File: src/rtl/decode_regfile_pkg.sv
// Shared definitions for the decode stage: ISA sizes, opcode constants,
// instruction field slices and the immediate extender.
package decode_regfile_pkg;

  localparam int ISA_WIDTH     = 32;
  localparam int REG_NUM       = 32;
  localparam int REG_IDX_WIDTH = $clog2(REG_NUM);
  localparam int RA_IDX        = 31;

  localparam logic [5:0] OP_ANDI = 6'h0C;
  localparam logic [5:0] OP_ORI  = 6'h0D;
  localparam logic [5:0] OP_XORI = 6'h0E;

  typedef logic [ISA_WIDTH-1:0]     word_t;
  typedef logic [REG_IDX_WIDTH-1:0] reg_idx_t;

  function automatic logic [5:0] field_op(input word_t instr);
    return instr[31:26];
  endfunction

  function automatic reg_idx_t field_rs(input word_t instr);
    return instr[25:21];
  endfunction

  function automatic reg_idx_t field_rt(input word_t instr);
    return instr[20:16];
  endfunction

  function automatic reg_idx_t field_rd(input word_t instr);
    return instr[15:11];
  endfunction

  function automatic logic [15:0] field_imm(input word_t instr);
    return instr[15:0];
  endfunction

  // Logical immediates are zero-extended; everything else (including sltiu
  // and lui) is sign-extended.
  function automatic word_t imm_extend(input word_t instr);
    logic [5:0]  op;
    logic [15:0] imm;
    op  = field_op(instr);
    imm = field_imm(instr);
    if (op == OP_ANDI || op == OP_ORI || op == OP_XORI) begin
      return {16'h0000, imm};
    end
    return {{16{imm[15]}}, imm};
  endfunction

endpackage

File: src/rtl/decode_regfile_reg_file.sv
// General register file: synchronous write, two asynchronous read ports and
// a debug read port. Register 0 always reads zero; reset clears every entry.
module decode_regfile_reg_file #(
  parameter int REG_NUM = 32,
  parameter int WIDTH   = 32,
  parameter int IDX_W   = $clog2(REG_NUM)
) (
  input  logic             clock,
  input  logic             reset,
  input  logic             write_en,
  input  logic [IDX_W-1:0] write_addr,
  input  logic [WIDTH-1:0] write_data,
  input  logic [IDX_W-1:0] read_addr_1,
  input  logic [IDX_W-1:0] read_addr_2,
  input  logic [IDX_W-1:0] dbg_addr,
  output logic [WIDTH-1:0] read_data_1,
  output logic [WIDTH-1:0] read_data_2,
  output logic [WIDTH-1:0] dbg_data
);

  logic [WIDTH-1:0] regs [REG_NUM];

  // Reset clears the whole array and wins over a same-cycle write; writes
  // aimed at register 0 are dropped so it never holds a value.
  always_ff @(posedge clock) begin
    if (reset) begin
      for (int i = 0; i < REG_NUM; i++) begin
        regs[i] <= '0;
      end
    end else if (write_en && (write_addr != '0)) begin
      regs[write_addr] <= write_data;
    end
  end

  // Reads are asynchronous with no bypass: a register being written this
  // cycle still shows its old value until the edge.
  always_comb begin
    read_data_1 = (read_addr_1 == '0) ? '0 : regs[read_addr_1];
    read_data_2 = (read_addr_2 == '0) ? '0 : regs[read_addr_2];
    dbg_data    = (dbg_addr    == '0) ? '0 : regs[dbg_addr];
  end

endmodule

File: src/rtl/decode_regfile.sv
// Decode stage of the single-cycle MIPS core: field extraction, write-back
// destination and data selection, immediate extension, and the register file.
module decode_regfile
  import decode_regfile_pkg::*;
#(
  parameter int REG_NUM = decode_regfile_pkg::REG_NUM,
  parameter int WIDTH   = decode_regfile_pkg::ISA_WIDTH
) (
  input  logic             clock,
  input  logic             reset,
  input  logic [WIDTH-1:0] instruction,
  input  logic [WIDTH-1:0] link_addr,
  input  logic [WIDTH-1:0] alu_result,
  input  logic [WIDTH-1:0] mem_data,
  input  logic             reg_write,
  input  logic             mem_to_reg,
  input  logic             reg_dst,
  input  logic             jal,
  input  logic [4:0]       dbg_addr,
  output logic [WIDTH-1:0] read_data_1,
  output logic [WIDTH-1:0] read_data_2,
  output logic [WIDTH-1:0] imm_extended,
  output logic [WIDTH-1:0] dbg_data
);

  localparam logic [4:0] RA = 5'(RA_IDX);

  logic [4:0]       rs;
  logic [4:0]       rt;
  logic [4:0]       rd;
  logic [4:0]       write_addr;
  logic [WIDTH-1:0] write_data;
  logic             write_en;

  assign rs = field_rs(instruction);
  assign rt = field_rt(instruction);
  assign rd = field_rd(instruction);

  // jal overrides both muxes: it always links $31 with PC+4, even when the
  // controller also asserts reg_write with reg_dst selecting rd.
  always_comb begin
    write_en   = reg_write | jal;
    write_addr = rt;
    write_data = alu_result;
    if (jal) begin
      write_addr = RA;
      write_data = link_addr;
    end else begin
      if (reg_dst) write_addr = rd;
      if (mem_to_reg) write_data = mem_data;
    end
  end

  // Immediate extension depends only on the opcode of the current instruction.
  always_comb begin
    imm_extended = imm_extend(instruction);
  end

  decode_regfile_reg_file #(
    .REG_NUM (REG_NUM),
    .WIDTH   (WIDTH),
    .IDX_W   (5)
  ) u_reg_file (
    .clock       (clock),
    .reset       (reset),
    .write_en    (write_en),
    .write_addr  (write_addr),
    .write_data  (write_data),
    .read_addr_1 (rs),
    .read_addr_2 (rt),
    .dbg_addr    (dbg_addr),
    .read_data_1 (read_data_1),
    .read_data_2 (read_data_2),
    .dbg_data    (dbg_data)
  );

endmodule

File: config.mk
export PLATFORM = asap7
export DESIGN_NAME = decode_regfile
export DESIGN_NICKNAME = d
export VERILOG_FILES = /design/src/rtl/decode_regfile_pkg.sv /design/src/rtl/decode_regfile_reg_file.sv /design/src/rtl/decode_regfile.sv
export SDC_FILE = /design/constraint.sdc
export NUM_CORES = 2
export LEC_CHECK = 0
export ABC_CLOCK_PERIOD_IN_PS = 250
export BUFFER_PORTS_ARGS = -buffer_cell BUFx4_ASAP7_75t_R
export CAP_MARGIN = 20
export CORE_MARGIN = 1.2
export CORE_UTILIZATION = 25
export CORNER = BC
export DETAILED_ROUTE_END_ITERATION = 10
export PLACE_DENSITY = 0.39
export SLEW_MARGIN = 10
export SYNTH_ARGS = -nofsm -noshare
export SYNTH_HDL_FRONTEND = slang
export SYNTH_SLANG_ARGS = --single-unit
File: constraint.sdc
# times in ps, capacitances in fF
create_clock -name clock -period 250 [get_ports clock]
set_clock_uncertainty 10 [all_clocks]
set_input_delay 25 -clock clock [delete_from_list [all_inputs] [get_ports clock]]
set_output_delay 25 -clock clock [all_outputs]
set_load 3 [all_outputs]
# Word-level counts from Yosys, hierarchy flattened
# Memories as Yosys holds them, arrays and structs flattened.
# Cells that the tools add are included.
# op_classes
n_shift	0
multipliers	0
add_sub_neg	0
bitwise_logic	1
eq_ne	3
reduce_logical	8
mux	18
n_div	0
magnitude_cmp	0
# op_table
operator	n
$mux 32	8
$reduce_or 32->1	1
$eq 6x4->1 const B	3
$logic_not 5->1	3
$mux 5	3
$mux 1	7
$reduce_bool 5->1	1
$logic_or 1x1->1	2
$logic_and 1x1->1	1
$or 1x1->1	1
# totals
output_inout_bits	128
wordCells	31
rom_bits	0
mem_bits_rw	1024
inputBits	139
register_bits	0
latchBits	0
n_memories	1
# memory_table
memory	depth	word_bits	read_ports	rd_clocked_by_memory_dff	write_ports	line_no	text
u_reg_file.regs	32	32	3	0	32	decode_regfile_reg_file.sv:21	logic [WIDTH-1:0] regs [REG_NUM];

# Longest topological paths before layout
# logic_depth
depth_word	9
ltp_mapped	10
ltp_nobuf	6

# Hierarchy
# Synthesis repeated with hierarchy kept, for this count alone.
# unflattened
cells_unflattened	9060
area_unflattened_um2	1068.466
# modules_own_cells
mod	cells_each	instances	seq_area_each_um2	area_each_um2
decode_regfile_reg_file	8864	1	289.267	1051.189
decode_regfile	196	1	0.000	17.277

# Worst setup path after synthesis
# Ideal clock, no wire load.
# synth_timing
kind	input-to-output
from	input instruction[21]
to	output read_data_1[4]
slack_ps	13.1
arrival_time_ps	201.9
n_path_buf	4
stages	9
required_time_ps	215.0
path_cell_list	BUFx3 > BUFx3 > BUFx3 > BUFx3 > OA211x2 > AO21x1 > AO22x1 > AO21x1 > OA21x2
# synth_between
elab_chain_cells	2
# synth_lines
element	line_no	text
start: declaration	decode_regfile.sv:11	input logic [WIDTH-1:0] instruction,
$mem_v2 32x32 or $logic_not 5->1 (tied branches)	n/a	
$mux 32 (*)	decode_regfile_reg_file.sv:38	read_data_1 = (read_addr_1 == '0) ? '0 : regs[read_addr_1];
end: declaration	decode_regfile.sv:20	output logic [WIDTH-1:0] read_data_1,
# Every way passes the cells marked *; elsewhere a longest branch is shown, timed or not.

==> reports/metrics.csv <==
metric,value,unit
status,"finished, violations left",
violations,"negative hold slack, negative setup slack",
die_h,67.14,um
grt_pass1_vias,83570,
grt_max_degree,85,
m4WireLength,7.375,mm
startpoint,u_reg_file.regs[31][4]$_SDFFCE_PN0P_,
start_kind,register,
worst-path-buf-inv,2,
fillers,19660,
portBuffers,244,
synth.distinct_cells,38,
r2r_cells,4,
grt_first_pass_wirelength,74.16,mm
syn_to_final_growth,21.10,%
path_max_fanout,3,
drcViolationCount,0,
cpMaxStageDelayCell,DFFHQNx1,
htreeDepth,3,
initial_core_util,0.2510,
worst_setup_path_end_kind,primary output,
n_antenna_cell,0,
path_class,reg -> out,
synth_seq_cells,992,
clockBufferDepth,4,
syn_inst,9044,
m2_length,22.25,mm
floorplan.rows,239,
first_pass_iters,6,
die_x,67.14,um
syn-num-nets,9183,
crit_required,215,ps
worstReg2RegEnd,u_reg_file.regs[4][12]$_SDFFCE_PN0P_,
core-area,4175,sq um
p_per_area,13900,nW/um^2
async_flop_share,0,
finalNetCount,10470,
avgRoutedWirePerCell,5.260,um
biggestRegsByFlops,u_reg_file.regs (992),
die-area,4508,sq um
ios,267,
worst-path-stages,8,
synth.cell_area,1048,sq um
largest-register,u_reg_file.regs,
pre_cts_ws,-67.28,ps
clock_latency,94,ps
wl,58.40,mm
synthTopCellsByArea,"DFFHQNx1 28%, OAI21x1 11%, OA211x2 11%",
hpwl,43.71,mm
timing.final.ws_setup,-84.42,ps
first_iter_violations,2437,
synth_flop_cell,DFFHQNx1,
path_clk_slew,17,ps
worstSetupEndpoint,read_data_2[4],
max_clock_freq,2.990,GHz
drive_gt1_frac,0.4573,
p_leak,985.7,nW
ant_nets,0,
fin_crit,334.4,ps
arrival,299,ps
max_slew_margin,0.2049,
reg2reg_slack,117,ps
synth_top_area_frac,0.2761,
fin_crit_sh,1.338,
crit_family,compound AO/OA/AOI/OAI gates,
numCtsBuffers,70,
hold_ws,-9.059,ps
cap_violations,0,
rsz0062_at_grt,yes,
vdd_drop_max,0.008508,V
ff_latch_area,290.2,sq um
setup_viol,96,
synth-seq-area-share,0.2761,
syn_area_per_cell,0.1159,sq um
ys_warn_count,1,
synth_most_common_cell,OAI21x1,
multi_input_area,658.8,sq um
m3_length,27.14,mm
hold_path.class,in -> reg,
cts.sinks,992,
worst_slew_pin_slew,254.4,ps
post-route-util,0.3040,
r2r-start,u_reg_file.regs[4][12]$_SDFFCE_PN0P_,
grt_usage,0.1478,
hold_violations,16,
yosys.area.top_type,DFFHQNx1,
gp_congestion,0.6426,
drv_slew,0,
largest_reg_flops,992,
root_buffer,BUFx16f,
grt-ovfl-total,0,
crit_path_max_incr_delay,43,ps
synthTopCellsByCount,"996 x OAI21x1, 992 x DFFHQNx1, 945 x OA211x2",
viasPerCell,9.627,
cts_tree,built,
routed-via-count,106900,
crit_chain,"BUFx3, NAND2x1, OA211x2, OR3x1, AND3x1, AO21x1, OA21x2, BUFx6f",
timing repair:
item	4_1_cts	5_1_grt
resized for setup	290	27
setup buffers	166	41
hold endpoints to repair	992	0
pin swaps	431	154
hold buffers	262	0
endpoints found under the setup margin	96	101
layer usage:
metal  global-route usage  vias up
M7                      0        -
M6             0.00002715        2
M5                0.02597        8
M4                0.05999      723
M3                 0.2930     8996
M2                 0.3405    62660
M1                      -    34490
power breakdown:
part	internal [W]	total, W	switching [W]
clock network	0.00430	0.00699	0.00269
logic	0.00204	0.00450	0.00246
registers	0.00607	0.00614	0.0000672
through the flow:
step / cell area, sq um / power, W / hold WS, ps / instances / setup TNS, ps
after floorplan: 1048 / 0.008994 / 31.77 / 9044 / 0
after global placement: 1187 / 0.01058 / 32.60 / 10520 / -38838
after detailed placement: 1187 / 0.01058 / 32.60 / 10520 / -39077
after CTS: 1265 / 0.01760 / 0.3247 / 11060 / -8627
after global routing: 1269 / 0.01792 / 5.403 / 11100 / -7781
final: 1269 / 0.01764 / -9.059 / 11100 / -6735
kinds of logic after synthesis:
family	count (synthesis)	share of synthesized area
compound gates	3713	0.3932
simple gates	2767	0.2330
buf+inv	1572	0.09773
flops	992	0.2761
worst min-delay path by stage:
stage	end	slack, ps	cells past startpoint	startpoint
4_1_cts	u_reg_file.regs[26][17]$_SDFFCE_PN0P_	0.3	6	link_addr[17]
6_report	u_reg_file.regs[8][27]$_SDFFCE_PN0P_	-9	6	reset
2_1_floorplan	u_reg_file.regs[11][9]$_SDFFCE_PN0P_	32	2	u_reg_file.regs[11][9]$_SDFFCE_PN0P_
5_1_grt	u_reg_file.regs[13][30]$_SDFFCE_PN0P_	5	6	reset
3_3_place_gp	u_reg_file.regs[14][28]$_SDFFCE_PN0P_	33	2	u_reg_file.regs[14][28]$_SDFFCE_PN0P_
3_5_place_dp	u_reg_file.regs[30][7]$_SDFFCE_PN0P_	33	2	u_reg_file.regs[30][7]$_SDFFCE_PN0P_
worst register-to-register path: cells and delay by family, from the launching register on:
kind / cells / stage delay [ps]
compound gates: 2 / 29
flops: 1 / 49
buf+inv: 2 / 40
final cells by class:
cell class | count | share of cell area
clock buffers | 98 | 0.02801
inverters | 548 | 0.01930
multi-input cells | 6480 | 0.5192
clock inverters | 22 | 0.001884
well taps | 719 | 0.01652
repair buffers | 2243 | 0.1864
flip-flops and latches | 992 | 0.2287
placed cells by master, fill, tap and decap left out, drive strengths merged, types with 9 or more instances in the layout:
cell type,count
AND2,549
AND3,186
AO21,747
AO22,27
AO221,98
AO31,9
AO32,18
AOI21,50
AOI211,14
AOI22,72
AOI221,18
BUF,2341
DFFHQN,992
INV,569
NAND2,935
NOR2,111
OA21,667
OA211,945
OA22,16
OAI21,996
OAI22,33
OR2,44
OR3,864
OR4,61
Power figures use the tool's default switching activity.
